==> src/rtl/async_fifo_wr_arbiter.sv <==
// Round-robin arbiter for the write port of an async FIFO. Multi-beat messages hold the grant
// until LAST. Each beat is tagged with its source index, and a burst limit catches a missing LAST.
module async_fifo_wr_arbiter #(
    parameter  int NUM_REQ   = 4,
    parameter  int WIDTH     = 32,
    parameter  int MAX_BURST = 16,
    localparam int ID_W      = $clog2(NUM_REQ)
) (
    input  logic                     CLK,
    input  logic                     RST,
    input  logic [NUM_REQ-1:0]       REQ_VALID,
    input  logic [NUM_REQ-1:0]       REQ_LAST,
    input  logic [NUM_REQ*WIDTH-1:0] REQ_DATA,
    output logic [NUM_REQ-1:0]       REQ_READY,
    input  logic                     FIFO_WR_RDY,
    output logic                     FIFO_WR_EN,
    output logic [WIDTH+ID_W-1:0]    FIFO_WR_DATA,
    output logic [ID_W-1:0]          GRANT_ID,
    output logic                     BUSY,
    output logic                     ERR_OVERRUN
);
    localparam int CNT_W = (MAX_BURST == 0) ? 1 : $clog2(MAX_BURST + 1);
    localparam logic [CNT_W-1:0] BURST_LAST = (MAX_BURST == 0) ? '0 : CNT_W'(MAX_BURST - 1);

    typedef enum logic {IDLE, LOCKED} state_t;

    state_t           state_reg, state_next;
    logic [ID_W-1:0]  rr_ptr_reg;
    logic [ID_W-1:0]  grant_reg;
    logic [CNT_W-1:0] beat_cnt_reg;
    logic             err_reg;

    logic [WIDTH-1:0] req_data_arr [NUM_REQ];
    logic [ID_W-1:0]  scan_idx;
    logic [ID_W-1:0]  sel;
    logic             xfer;
    logic             overrun_hit;

    generate
        for (genvar gi = 0; gi < NUM_REQ; gi++) begin : g_unpack
            assign req_data_arr[gi] = REQ_DATA[gi*WIDTH +: WIDTH];
        end
    endgenerate

    // Walk candidates from farthest to nearest so the nearest valid one after rr_ptr wins.
    always_comb begin
        scan_idx = rr_ptr_reg;
        for (int k = NUM_REQ; k >= 1; k--) begin
            int cand;
            cand = int'(rr_ptr_reg) + k;
            if (cand >= NUM_REQ) begin
                cand = cand - NUM_REQ;
            end
            if (REQ_VALID[cand]) begin
                scan_idx = ID_W'(cand);
            end
        end
    end

    assign sel         = (state_reg == LOCKED) ? grant_reg : scan_idx;
    assign xfer        = REQ_VALID[sel] & FIFO_WR_RDY & ~RST;
    assign overrun_hit = (MAX_BURST != 0) && (beat_cnt_reg == BURST_LAST);

    always_ff @(posedge CLK) begin
        if (RST) begin
            state_reg <= IDLE;
        end else begin
            state_reg <= state_next;
        end
    end

    always_comb begin
        state_next = state_reg;
        case (state_reg)
            IDLE: begin
                if (xfer && !REQ_LAST[sel]) begin
                    state_next = LOCKED;
                end
            end
            LOCKED: begin
                if (xfer && (REQ_LAST[sel] || overrun_hit)) begin
                    state_next = IDLE;
                end
            end
            default: state_next = IDLE;
        endcase
    end

    always_comb begin
        REQ_READY = '0;
        if (xfer) begin
            REQ_READY[sel] = 1'b1;
        end
        FIFO_WR_EN   = xfer;
        FIFO_WR_DATA = {sel, req_data_arr[sel]};
        GRANT_ID     = grant_reg;
        BUSY         = (state_reg == LOCKED);
        ERR_OVERRUN  = err_reg;
    end

    // The pointer moves only on the first beat, so a stalled requester keeps its turn.
    always_ff @(posedge CLK) begin
        if (RST) begin
            rr_ptr_reg   <= ID_W'(NUM_REQ - 1);
            grant_reg    <= '0;
            beat_cnt_reg <= '0;
            err_reg      <= 1'b0;
        end else if (xfer) begin
            if (state_reg == IDLE) begin
                rr_ptr_reg   <= sel;
                grant_reg    <= sel;
                beat_cnt_reg <= REQ_LAST[sel] ? CNT_W'(0) : CNT_W'(1);
            end else if (REQ_LAST[sel]) begin
                beat_cnt_reg <= '0;
            end else if (overrun_hit) begin
                beat_cnt_reg <= '0;
                err_reg      <= 1'b1;
            end else if (beat_cnt_reg != '1) begin
                beat_cnt_reg <= beat_cnt_reg + CNT_W'(1);
            end
        end
    end
endmodule

==> config.mk <==
export PLATFORM = asap7
export DESIGN_NAME = async_fifo_wr_arbiter
export DESIGN_NICKNAME = d
export VERILOG_FILES = /design/src/rtl/async_fifo_wr_arbiter.sv
export SDC_FILE = /design/constraint.sdc
export NUM_CORES = 1
export LEC_CHECK = 0
export BUFFER_PORTS_ARGS = -buffer_cell BUFx2_ASAP7_75t_R
export CORE_AREA = 1.2 1.2 14.9 9.7
export CORNER = TC
export DETAILED_ROUTE_END_ITERATION = 10
export DIE_AREA = 0 0 16.1 10.9
export SLEW_MARGIN = 40
export SYNTH_ARGS = -nofsm -noshare
export SYNTH_HDL_FRONTEND = slang
export SYNTH_SLANG_ARGS = --single-unit
==> constraint.sdc <==
# times in ps, capacitances in fF
create_clock -name CLK -period 493 [get_ports CLK]
set_input_delay 24.65 -clock CLK [delete_from_list [all_inputs] [get_ports CLK]]
set_output_delay 24.65 -clock CLK [all_outputs]
set_load 1 [all_outputs]
# Yosys cells after proc, flatten, opt, wreduce, memory -nomap -nowiden
# Cells that the tools add are included.
# word_totals
ff_bits,11
elab_cells,81
# classes
add_sub_neg,9
magnitude_cmp,11
n_eq_ne,3
muxes,39
n_bitwise,6
reduce_logical,8
# ops
cell,n
32-bit two-way mux,6
"32-bit by 4-bit < comparator with 1-bit output, second input constant",4
32-bit binary-select mux with 2-bit select,1
5-bit two-way mux,4
1-bit two-way mux,14
1-bit binary-select mux with 2-bit select,6
"3-bit >= comparator, second input constant",4
"3-bit by 3-bit subtractor with 4-bit output, second input constant",3
2-bit two-way mux,5
"2-bit by 2-bit adder with 3-bit output, second input constant",2
"5-bit by 1-bit adder with 5-bit output, second input constant",1
"5-bit by 4-bit == test with 1-bit output, second input constant",1
"5-bit inequality test, second input constant",1
"4-bit by 3-bit subtractor with 5-bit output, second input constant",1
"2-bit by 3-bit adder with 4-bit output, second input constant",1
"4-bit by 3-bit >= comparator with 1-bit output, second input constant",1
4-bit two-way mux,1
"4-bit by 1-bit inequality test with 1-bit output, second input constant",1
2-bit AND reduction,2
4-bit AND reduction,1
"2-bit by 1-bit adder with 3-bit output, second input constant",1
1-bit logical AND,3
"2-bit by 3-bit < comparator with 1-bit output, second input constant",1
1-bit NOT,3
other kinds (7),8

# Longest topological paths before layout
# Gate-level depths: netlist of the first run.
# depth
ltp_word,18
depth_mapped,10
ltp_nobuf,9

# Least setup slack after synthesis of the first run
# OpenSTA, ideal clock, no wires.
# synth_path
kind,register to register
start,register rr_ptr_reg[1]
end,register beat_cnt_reg[3]
arrival_time_ps,329.0
required_ps,471.6
slack_ps,142.5
path_stages_with_launch,10
synth_period_minus_slack_ps,350.5
path_cell_list,DFFHQNx1 -> INVx1 -> OA211x2 -> BUFx6f -> OA211x2 -> AO211x2 -> AOI22x1 -> INVx6 -> OA211x2 -> OAI22x1
# synth_via
elab_chain_cells,16
elab_cells_between_ends,43
# synth_rtl
item,line_no,text
start: declaration,28,logic [ID_W-1:0] rr_ptr_reg;
start signal: assignment,104,rr_ptr_reg <= ID_W'(NUM_REQ - 1);
start signal: assignment,110,rr_ptr_reg <= sel;
2-bit by 3-bit adder with 4-bit output,50,cand = int'(rr_ptr_reg) + k;
4-bit by 3-bit subtractor with 5-bit output / 4-bit by 3-bit >= comparator with 1-bit output (equally long branches),"52, 51",
32-bit two-way mux,51,if (cand >= NUM_REQ) begin
1-bit binary-select mux with 2-bit select,54,if (REQ_VALID[cand]) begin
1-bit two-way mux (implied by the code) (2 in series),54,
2-bit two-way mux (3 in series),54,
2-bit two-way mux (*),54,
2-bit two-way mux (*),60,assign sel = (state_reg == LOCKED) ? grant_reg : scan_idx;
1-bit binary-select mux with 2-bit select (*),61,assign xfer = REQ_VALID[sel] & FIFO_WR_RDY & ~RST;
1-bit two-way mux (implied by the code) (*),61,
1-bit AND (*) (2 in series),61,
named net FIFO_WR_EN,16,"output logic FIFO_WR_EN,"
2-bit AND reduction (no source line) (*),-,
end signal: assignment,112,beat_cnt_reg <= REQ_LAST[sel] ? CNT_W'(0) : CNT_W'(1);
end signal: assignment,119,beat_cnt_reg <= beat_cnt_reg + CNT_W'(1);
end: declaration,30,logic [CNT_W-1:0] beat_cnt_reg;
# The timed path passes the listed nets; every way through them passes the cells marked *. The select of a mux whose other input is x is not followed.
# A chain may end at the register's enable or synchronous reset.

# Worst setup path after layout of the first run
# layout_path
start,register rr_ptr_reg[0]
end,output port FIFO_WR_DATA[28]
# layout_via
elab_chain_cells,15
elab_cells_between_ends,37
# layout_rtl
item,line_no,text
2-bit by 3-bit adder with 4-bit output,50,
4-bit by 3-bit subtractor with 5-bit output / 4-bit by 3-bit >= comparator with 1-bit output (equally long branches),"52, 51",
32-bit two-way mux,51,
1-bit binary-select mux with 2-bit select,54,
1-bit two-way mux (implied by the code) (2 in series),54,
2-bit two-way mux (3 in series),54,
2-bit two-way mux (*),54,
2-bit two-way mux (*),60,
2-bit NOT with 3-bit output (implied by the code) (*),95,"FIFO_WR_DATA = {sel, req_data_arr[sel]};"
32-bit binary-select mux with 2-bit select (*),95,
32-bit two-way mux (implied by the code) (*) (2 in series),95,
end: declaration,17,"output logic [WIDTH+ID_W-1:0] FIFO_WR_DATA,"
# Every way passes the cells marked *; elsewhere a longest branch is shown, timed or not. The select of a mux whose other input is x is not followed.

==> results_dict.tcl, run 1 <==
set metrics [dict create \
    status "completed" \
    cts.reportedPaths.clkPinSlew_ps 16 \
    insertedDiodeCount 0 \
    placed_area_um2 48.42 \
    syn_avg_cell_area_um2 0.09744 \
    area_growth_syn_to_layout_pct 37.96 \
    finish.net_count 662 \
    groute.usage.overall_pct 8.136 \
    drive_above_1_share_pct 57.66 \
    multi_input_area_um2 28.68 \
    seqCellArea_um2 3.208 \
    hold_ws_ps 2.561 \
    reg_power_share_pct 8.2 \
    detailedPlacementHpwl_um 982.7 \
    worst-path-stages 9 \
    cpPeakStageDelay_ps 87 \
    maximum_vdd_drop_mv 1.999 \
    power.clock.fraction_pct 5.1 \
    number_of_global_route_vias_before_repair 3758 \
    worst_ep_required_time_ps 468 \
    critical_path.n_buffers_inverters 2 \
    place_congestion 0.5354 \
    synthesis.nets 502 \
    std_cell_rows 30 \
    max_slew.worst_pin.slew_ps 168.5 \
    timing.final.crit_share_pct 95.67 \
    synth-seq-area-share_pct 9.068 \
    end_kind "output port" \
    core_um2 110.2 \
    worst_clock_skew_ps 1.733 \
    tritoncts_clock_tree "done" \
    worstReg2RegStart "rr_ptr_reg[0]" \
    viasPerCell 7.000 \
    worst_skew_pair.late_latency_ps 48 \
    leakagePower_nw 42.62 \
    drv_cap 0 \
    initial_core_util_pct 32.09 \
    grt_first_pass_wirelength_um 1902 \
    num_io_pins 182 \
    post_cts.repair.setup_buffers 0 \
    r2r_setup_slack_ps 84 \
    post-place-ws_ps 79.49 \
    finalMaxSlewViolations 0 \
    drt_iter0_markers 79 \
    top_layer_used "M5" \
    antenna_left 0 \
    setup_viol 0 \
    postLayoutCellArea_um2 48.80 \
    dr_wl_m4_um 166 \
    cts_inserted_buffers 3 \
    synth_top_area_cell "AND3x1_ASAP7_75t_R" \
    post_cts.resized_instances 0 \
    accumulated_negative_setup_slack_ps 0 \
    clockRootBuffer "BUFx4_ASAP7_75t_R" \
    setup.worst_path.class "reg2out" \
    crit_arrival_ps 447 \
    area_of_the_die_um2 175.5 \
    slowest_stage_cell_cp "DFFHQNx1_ASAP7_75t_R" \
    final.setup.worst_slack_ps 21.36 \
    timing.critical_path.fanout_max 42 \
    number_of_design_rule_violations_left_after_detail_routing 0 \
    path_cells "NAND2x2 > OA211x2 > OAI21x1 > NAND2x1 > BUFx3 > AND2x2 > OR3x1 > OA21x2 > BUFx2" \
    area_share_of_the_largest_cell_type_after_synthesis_pct 18.05 \
    number_of_cells_traversed_by_the_worst_register_to_register_path 8 \
    vias 4074 \
    netlist_area_um2 35.37 \
    tritoncts_num_sinks 11 \
    synth_cells 363 \
    finalWirelength_um 1241 \
    cts_max_path_bufs 2 \
    grt_start_max_net_pins 67 \
    placement.io_buffers 181 \
    ys_ff_latch 11 \
    clock_tree.htree_level_count 1 \
    power-per-cell-area_mw_per_mm2 8858 \
    drt-pass1-iter-count 3 \
    power_switching_uw 181.5 \
    setup.worst_path.start "rr_ptr_reg[0]" \
    fin_crit_ps 471.6 \
    m3_wirelength_um 450 \
    fillerInstances 601 \
    synth_warnings 1 \
    slew_headroom_pct 47.36 \
    wire_per_inst_um 2.132 \
    comb_power_share_pct 86.7 \
    switching_share_pct 41.99 \
    timing.hold.worst.class "in2reg" \
    yosysUniqueCellTypes 28 \
    cellInternalPower_uw 250.7 \
    floorplan.die.height_um 10.90 \
    number_of_flip_flops_under_the_largest_register_name 5 \
    finalHoldViolCount 0 \
    crit-reg2reg-capture "beat_cnt_reg[1]" \
    path_delay_family "compound AO/OA/AOI/OAI gates" \
    die_w_um 16.10 \
    worst_setup_endpoint "FIFO_WR_DATA[28]" \
    netlist_top_cells_area "AND3x1_ASAP7_75t_R 18%, AND2x2_ASAP7_75t_R 12%, OR3x1_ASAP7_75t_R 12%" \
    rsz0062_at_grt "no" \
    cts_hold_buf 0 \
    critical_path_launch_point_type "flop" \
    timing.fmax_mhz 2120 \
    wl_on_m2_um 510 \
    grt_remaining_overflow 0 \
]
## worst min path at each step
stage / startpoint / end / cells after the start
final: RST / ERR_OVERRUN / 2
after global placement: ERR_OVERRUN / ERR_OVERRUN / 1
after CTS: RST / ERR_OVERRUN / 2
after global routing: RST / ERR_OVERRUN / 2
after detailed placement: ERR_OVERRUN / ERR_OVERRUN / 1
after floorplan: RST / GRANT_ID[0] / 2
## per-layer routing
layer	up-vias	global-route usage [%]
M7	-	0
M6	0	0
M5	0	4.406
M4	90	4.388
M3	342	12.55
M2	2025	19.01
M1	1617	-
## worst register-to-register path, stage by stage (launching register included)
cell and delay [ps]:
DFFHQNx1_ASAP7_75t_R 87, NAND2x2_ASAP7_75t_R 21, OA211x2_ASAP7_75t_R 49, OAI21x1_ASAP7_75t_R 54, BUFx6f_ASAP7_75t_R 54, AO21x1_ASAP7_75t_R 30, AOI22x1_ASAP7_75t_R 25, OR4x2_ASAP7_75t_R 59
OAI22x1_ASAP7_75t_R 18
## synth_stat cells
master / n
AO31x2_ASAP7_75t_R: 1
NOR2x1_ASAP7_75t_R: 5
NAND2x1_ASAP7_75t_R: 8
AO221x2_ASAP7_75t_R: 1
AND2x2_ASAP7_75t_R: 48
INVx2_ASAP7_75t_R: 1
NAND2x2_ASAP7_75t_R: 1
AOI211x1_ASAP7_75t_R: 2
AND4x2_ASAP7_75t_R: 1
DFFHQNx1_ASAP7_75t_R: 11
BUFx3_ASAP7_75t_R: 1
OAI21x1_ASAP7_75t_R: 3
AND3x1_ASAP7_75t_R: 73
OR4x2_ASAP7_75t_R: 2
OA211x2_ASAP7_75t_R: 10
AO22x1_ASAP7_75t_R: 4
AO211x2_ASAP7_75t_R: 2
INVx1_ASAP7_75t_R: 17
BUFx2_ASAP7_75t_R: 30
INVx6_ASAP7_75t_R: 1
OR2x2_ASAP7_75t_R: 5
AOI21x1_ASAP7_75t_R: 6
OR3x1_ASAP7_75t_R: 48
AO21x1_ASAP7_75t_R: 38
OA21x2_ASAP7_75t_R: 36
OAI22x1_ASAP7_75t_R: 3
BUFx6f_ASAP7_75t_R: 2
AOI22x1_ASAP7_75t_R: 3
## power groups by stage
stage | Clock, mW | Sequential, mW | Combinational [mW]
floorplan | 0 | 0.0343 | 0.291
global placement | 0 | 0.0363 | 0.375
detailed placement | 0 | 0.0364 | 0.376
CTS | 0.0221 | 0.0355 | 0.377
global route | 0.0236 | 0.0357 | 0.394
finish | 0.0222 | 0.0355 | 0.375
## logic make-up (layout without fill, tap and decap cells)
group / after synthesis / after routing / share of synthesized area [%]
buffers and inverters: 52 / 211 / 9.852
DFF: 11 / 11 / 9.068
AOI/OAI and AO/OA: 109 / 109 / 33.43
and+or+nand+nor: 191 / 191 / 47.65
## stage by stage
step                power (mW)  cells  utilization, %
floorplan               0.3256    363               -
global placement        0.4116    578           43.93
detailed placement      0.4122    578           43.93
CTS                     0.4344    582           44.27
global route            0.4531    582           44.27
finish                  0.4323    582           44.27
## placed cells by master, fill, tap and decap left out, types with 4 or more instances in the layout
cell type             instances
AOI21x1_ASAP7_75t_R           6
AND2x2_ASAP7_75t_R           48
AO22x1_ASAP7_75t_R            4
NAND2x1_ASAP7_75t_R           8
AO21x1_ASAP7_75t_R           38
INVx1_ASAP7_75t_R            17
OA21x2_ASAP7_75t_R           36
BUFx3_ASAP7_75t_R             6
OA211x2_ASAP7_75t_R          10
NOR2x1_ASAP7_75t_R            5
AND3x1_ASAP7_75t_R           73
DFFHQNx1_ASAP7_75t_R         11
OR2x2_ASAP7_75t_R             5
OR3x1_ASAP7_75t_R            48
BUFx2_ASAP7_75t_R           182
## area by class of cell
class | count | area share [%]
Inverter | 19 | 1.882
Clock buffer | 4 | 0.7768
Sequential cell | 11 | 6.573
Multi-Input combinational cell | 300 | 58.77
Timing Repair Buffer | 188 | 28.41
Tap cell | 60 | 3.585
Note: power is estimated with default switching activity, not from simulation.
==> run 2: changes to the inputs <==
CORE_AREA = 1 1 11.7 11.9   (was 1.2 1.2 14.9 9.7)
DIE_AREA = 0 0 12.7 12.9   (was 0 0 16.1 10.9)
MAX_ROUTING_LAYER = M5   (was default)
==> results_dict.tcl, run 2 (synthesized netlist as in run 1, its figures left out) <==
set metrics [dict create \
    maximum_vdd_drop_mv 2.966 \
    detailedPlacementHpwl_um 927.9 \
    post_cts.repair.setup_buffers 0 \
    groute.usage.overall_pct 10.73 \
    insertedDiodeCount 0 \
    cts.reportedPaths.clkPinSlew_ps 16 \
    std_cell_rows 40 \
    tritoncts_num_sinks 11 \
    drt_iter0_markers 94 \
    finalMaxSlewViolations 0 \
    finish.net_count 661 \
    core_um2 114.9 \
    timing.hold.worst.class "in2reg" \
    post-place-ws_ps 77.73 \
    cts_max_path_bufs 2 \
    cts_hold_buf 0 \
    worst_ep_required_time_ps 468 \
    mostFrequentLayoutCell "BUFx2_ASAP7_75t_R" \
    timing.final.crit_share_pct 92.55 \
    area_growth_syn_to_layout_pct 39.37 \
    floorplan.die.height_um 12.90 \
    post-layout-total-power_uw 432.1 \
    end_kind "output port" \
    post_cts.resized_instances 0 \
    drive_above_1_share_pct 57.58 \
    timing.critical_path.fanout_max 66 \
    timing.fmax_mhz 2192 \
    grt_first_pass_wirelength_um 1809 \
    max_slew.worst_pin.slew_ps 173.8 \
    drv_cap 0 \
    number_of_design_rule_violations_left_after_detail_routing 0 \
    number_of_cells_traversed_by_the_worst_register_to_register_path 8 \
    clock_tree.htree_level_count 1 \
    drt-pass1-iter-count 4 \
    rsz0062_at_grt "no" \
    wire_per_inst_um 1.980 \
    postLayoutCoreUtil_pct 42.91 \
    slew_headroom_pct 45.68 \
    critical_path_launch_point_type "flop" \
    postLayoutCellArea_um2 49.30 \
    area_of_the_die_um2 163.8 \
    setup_viol 0 \
    top_layer_used "M5" \
    cts_inserted_buffers 3 \
    number_of_flip_flops_under_the_largest_register_name 5 \
    grt_start_max_net_pins 67 \
    m3_wirelength_um 490 \
    placed_area_um2 48.92 \
    power-per-cell-area_mw_per_mm2 8766 \
    place_congestion 0.6201 \
    wl_on_m2_um 458 \
    clockRootBuffer "BUFx4_ASAP7_75t_R" \
    antenna_left 0 \
    leakagePower_nw 42.51 \
    fin_crit_ps 456.3 \
    initial_core_util_pct 30.79 \
    top_library_cells_by_usage_in_the_layout_fill_and_taps_aside "182 x BUFx2_ASAP7_75t_R, 73 x AND3x1_ASAP7_75t_R, 48 x AND2x2_ASAP7_75t_R, 48 x OR3x1_ASAP7_75t_R, 38 x AO21x1_ASAP7_75t_R" \
    tritoncts_clock_tree "done" \
    worst_clock_skew_ps 1.664 \
    num_io_pins 182 \
    finalHoldViolCount 0 \
    grt_remaining_overflow 0 \
    dr_wl_m4_um 133 \
    number_of_global_route_vias_before_repair 3774 \
    worst_skew_pair.late_latency_ps 48 \
    timing.hold.worst_path_depth 2 \
    vias 4106 \
    place.detailed.instances 597 \
    accumulated_negative_setup_slack_ps 0 \
    hold_ws_ps 3.693 \
    crit_arrival_ps 432 \
    die_w_um 12.70 \
    final.setup.worst_slack_ps 36.74 \
    finalNonFillerCells 601 \
    finalWirelength_um 1190 \
    viasPerCell 6.832 \
    status "completed" \
    placement.io_buffers 181 \
    setup.worst_path.class "reg2out" \
]
-- run 2: cell count changes in the layout (fill, tap and decap cells not counted) --
cell,change
BUFx3_ASAP7_75t_R,-1
-- run 2: routing by layer --
layer | GRT usage, % | vias to the layer above
M5 | 4.139 | 0
M2 | 19.84 | 2037
M4 | 2.501 | 111
M7 | - | -
M3 | 14.15 | 343
M1 | - | 1615
M6 | - | 0
-- run 2: worst paths after layout --
path / start / end / slack (ps)
worst max-delay path: rr_ptr_reg[0] / FIFO_WR_DATA[10] / 37
worst min register to register: ERR_OVERRUN / ERR_OVERRUN / 54
worst min-delay path: RST / beat_cnt_reg[0] / 4
worst max register to register: rr_ptr_reg[0] / beat_cnt_reg[1] / 86
-- run 2: report_power, final --
| group | switching (mW) | leakage [nW] | total, mW | internal [mW] |
|---|---|---|---|---|
| logic | 0.168 | 39.7 | 0.375 | 0.207 |
| registers | 0.00435 | 2.41 | 0.0354 | 0.0311 |
| clock network | 0.00886 | 0.426 | 0.0218 | 0.0129 |
-- run 2: area by class of cell --
cell class / instances / area, um2
Clock buffer: 4 / 0.3791
Fill cell: 639 / 65.60
Inverter: 19 / 0.9185
Multi-Input combinational cell: 300 / 28.68
Sequential cell: 11 / 3.208
Tap cell: 80 / 2.333
Timing Repair Buffer: 187 / 13.78
-- run 2: worst max-delay path, stage by stage (launching register included) --
cell                  delay (ps)
DFFHQNx1_ASAP7_75t_R          83
OR3x1_ASAP7_75t_R             57
AND2x2_ASAP7_75t_R            31
OAI21x1_ASAP7_75t_R           10
BUFx3_ASAP7_75t_R             68
AND3x1_ASAP7_75t_R            44
OR3x1_ASAP7_75t_R             21
OA21x2_ASAP7_75t_R            23
BUFx2_ASAP7_75t_R             19
==> run 3: changes to the inputs <==
RECOVER_POWER = 100   (was default)
==> results_dict.tcl, run 3 (synthesized netlist as in run 1, its figures left out) <==
set metrics [dict create \
    std_cell_rows 40 \
    area_growth_syn_to_layout_pct 39.28 \
    postLayoutCoreUtil_pct 42.88 \
    drv_cap 0 \
    mostFrequentLayoutCell "BUFx2_ASAP7_75t_R" \
    placement.io_buffers 181 \
    placed_area_um2 48.92 \
    finalWirelength_um 1187 \
    number_of_global_route_vias_before_repair 3774 \
    hold_path.startpoint "RST" \
    max_slew.worst_pin.slew_ps 173.8 \
    gr_m2_demand_resource_pct 19.84 \
    gr-max-usage-layer "M2" \
    comb_power_share_pct 86.7 \
    timing.final.crit_share_pct 92.57 \
    drive_above_1_share_pct 57.58 \
    fin_crit_ps 456.4 \
    tritoncts_clock_tree "done" \
    post-layout-total-power_uw 431.0 \
    timing.hold.worst.class "in2reg" \
    hold_ws_ps 3.412 \
    vias 4102 \
    clockRootBuffer "BUFx4_ASAP7_75t_R" \
    cts_hold_buf 0 \
    r2r_setup_slack_ps 76 \
    rsz0062_at_grt "no" \
    path_cells "OR3x1 > AND2x2 > OAI21x1 > BUFx3 > AND3x1 > OR3x1 > OA21x2 > BUFx2" \
    switching_share_pct 41.98 \
    floorplan.die.height_um 12.90 \
    place_congestion 0.6201 \
    viasPerCell 6.825 \
    number_of_cells_traversed_by_the_worst_register_to_register_path 9 \
    post_cts.resized_instances 0 \
    maximum_vdd_drop_mv 2.964 \
    clock_tree.htree_level_count 1 \
    end_kind "output port" \
    drt-pass1-iter-count 4 \
    antenna_left 0 \
    worst_ep_required_time_ps 468 \
    setup.worst_path.class "reg2out" \
    finish.net_count 661 \
    top_library_cells_by_usage_in_the_layout_fill_and_taps_aside "184 x BUFx2_ASAP7_75t_R, 73 x AND3x1_ASAP7_75t_R, 48 x AND2x2_ASAP7_75t_R, 48 x OR3x1_ASAP7_75t_R, 38 x AO21x1_ASAP7_75t_R" \
    cellInternalPower_uw 250.0 \
    groute.usage.overall_pct 10.73 \
    grt_remaining_overflow 0 \
    timing.fmax_mhz 2191 \
    cts_max_path_bufs 2 \
    crit-reg2reg-capture "rr_ptr_reg[1]" \
    setup_viol 0 \
    power_switching_uw 181.0 \
    number_of_flip_flops_under_the_largest_register_name 5 \
    postLayoutCellArea_um2 49.27 \
    crit_arrival_ps 432 \
    insertedDiodeCount 0 \
    drt_iter0_markers 86 \
    area_of_the_die_um2 163.8 \
    post_cts.repair.setup_buffers 0 \
    core_um2 114.9 \
    critical_path.most_common_cell "OR3x1_ASAP7_75t_R" \
    number_of_design_rule_violations_left_after_detail_routing 0 \
    leakagePower_nw 42.44 \
    global_route_m3_usage_pct 14.15 \
    num_io_pins 182 \
    power.clock.fraction_pct 5.0 \
    cpPeakStageDelay_ps 83 \
    initial_core_util_pct 30.79 \
    cts_inserted_buffers 3 \
    worst_clock_skew_ps 1.598 \
    accumulated_negative_setup_slack_ps 0 \
    slew_headroom_pct 45.70 \
    finalMaxSlewViolations 0 \
    timing.hold.worst_path_depth 2 \
    grt_start_max_net_pins 67 \
    grt_first_pass_wirelength_um 1809 \
    status "completed" \
    worstReg2RegStart "rr_ptr_reg[1]" \
    slowest_stage_cell_cp "DFFHQNx1_ASAP7_75t_R" \
    worstHoldEndpoint "beat_cnt_reg[0]" \
    power-per-cell-area_mw_per_mm2 8749 \
    detailedPlacementHpwl_um 927.9 \
    cts.reportedPaths.clkPinSlew_ps 16 \
    reg_power_share_pct 8.2 \
    finalHoldViolCount 0 \
    worst_skew_pair.late_latency_ps 48 \
    critical_path_launch_point_type "flop" \
    die_w_um 12.70 \
    wire_per_inst_um 1.975 \
    timing.critical_path.fanout_max 66 \
    groute.layer.m4.usage_pct 2.501 \
    tritoncts_num_sinks 11 \
]
run 3: changes by cell type in the layout (fill, tap and decap cells not counted):
cell | previous run | this run
BUFx2_ASAP7_75t_R | 182 | 184
BUFx3_ASAP7_75t_R | 5 | 3
run 3: stage by stage:
step,setup WS (ps),cells
3_5_place_dp,77.73,597
4_1_cts,46.45,601
5_1_grt,18.31,601
2_1_floorplan,142.5,363
6_report,36.63,601
3_3_place_gp,80.03,597
run 3: metal layers:
metal  vias up  wire [um]
M1        1615          -
M2        2040        453
M3         336        487
M4         111        137
M5           0        109
M6           0          0
M7           -          0
run 3: area by class of cell:
cell class | count | area, um2
sequential | 11 | 3.208
multi-input combinational | 300 | 28.68
clock buffer | 4 | 0.3791
inverter | 19 | 0.9185
timing repair buffer | 187 | 13.75
fill | 641 | 65.62
tap | 80 | 2.333
run 3: power by group through the flow:
stage          logic, mW  registers [mW]  clock network [mW]
2_1_floorplan      0.291          0.0343                   0
3_3_place_gp       0.375          0.0363                   0
3_5_place_dp       0.375          0.0363                   0
4_1_cts            0.376          0.0354              0.0220
5_1_grt            0.392          0.0357              0.0232
6_report           0.374          0.0354              0.0217
run 3: worst max-delay path, delay by kind of cell, from the launching register on:
family | cells | cell delay [ps]
AO/OA/AOI/OAI | 2 | 33
buffers and inverters | 2 | 87
flip-flops | 1 | 83
AND/OR/NAND/NOR | 4 | 153
run 3: worst max-delay path by stage:
stage	from	end	slack (ps)	cells past startpoint
6_report	rr_ptr_reg[0]	FIFO_WR_DATA[10]	37	8
5_1_grt	rr_ptr_reg[0]	FIFO_WR_DATA[10]	18	8
4_1_cts	rr_ptr_reg[0]	FIFO_WR_DATA[10]	46	9
3_5_place_dp	rr_ptr_reg[0]	beat_cnt_reg[1]	78	8
3_3_place_gp	rr_ptr_reg[0]	beat_cnt_reg[1]	80	8
2_1_floorplan	rr_ptr_reg[1]	beat_cnt_reg[3]	143	9
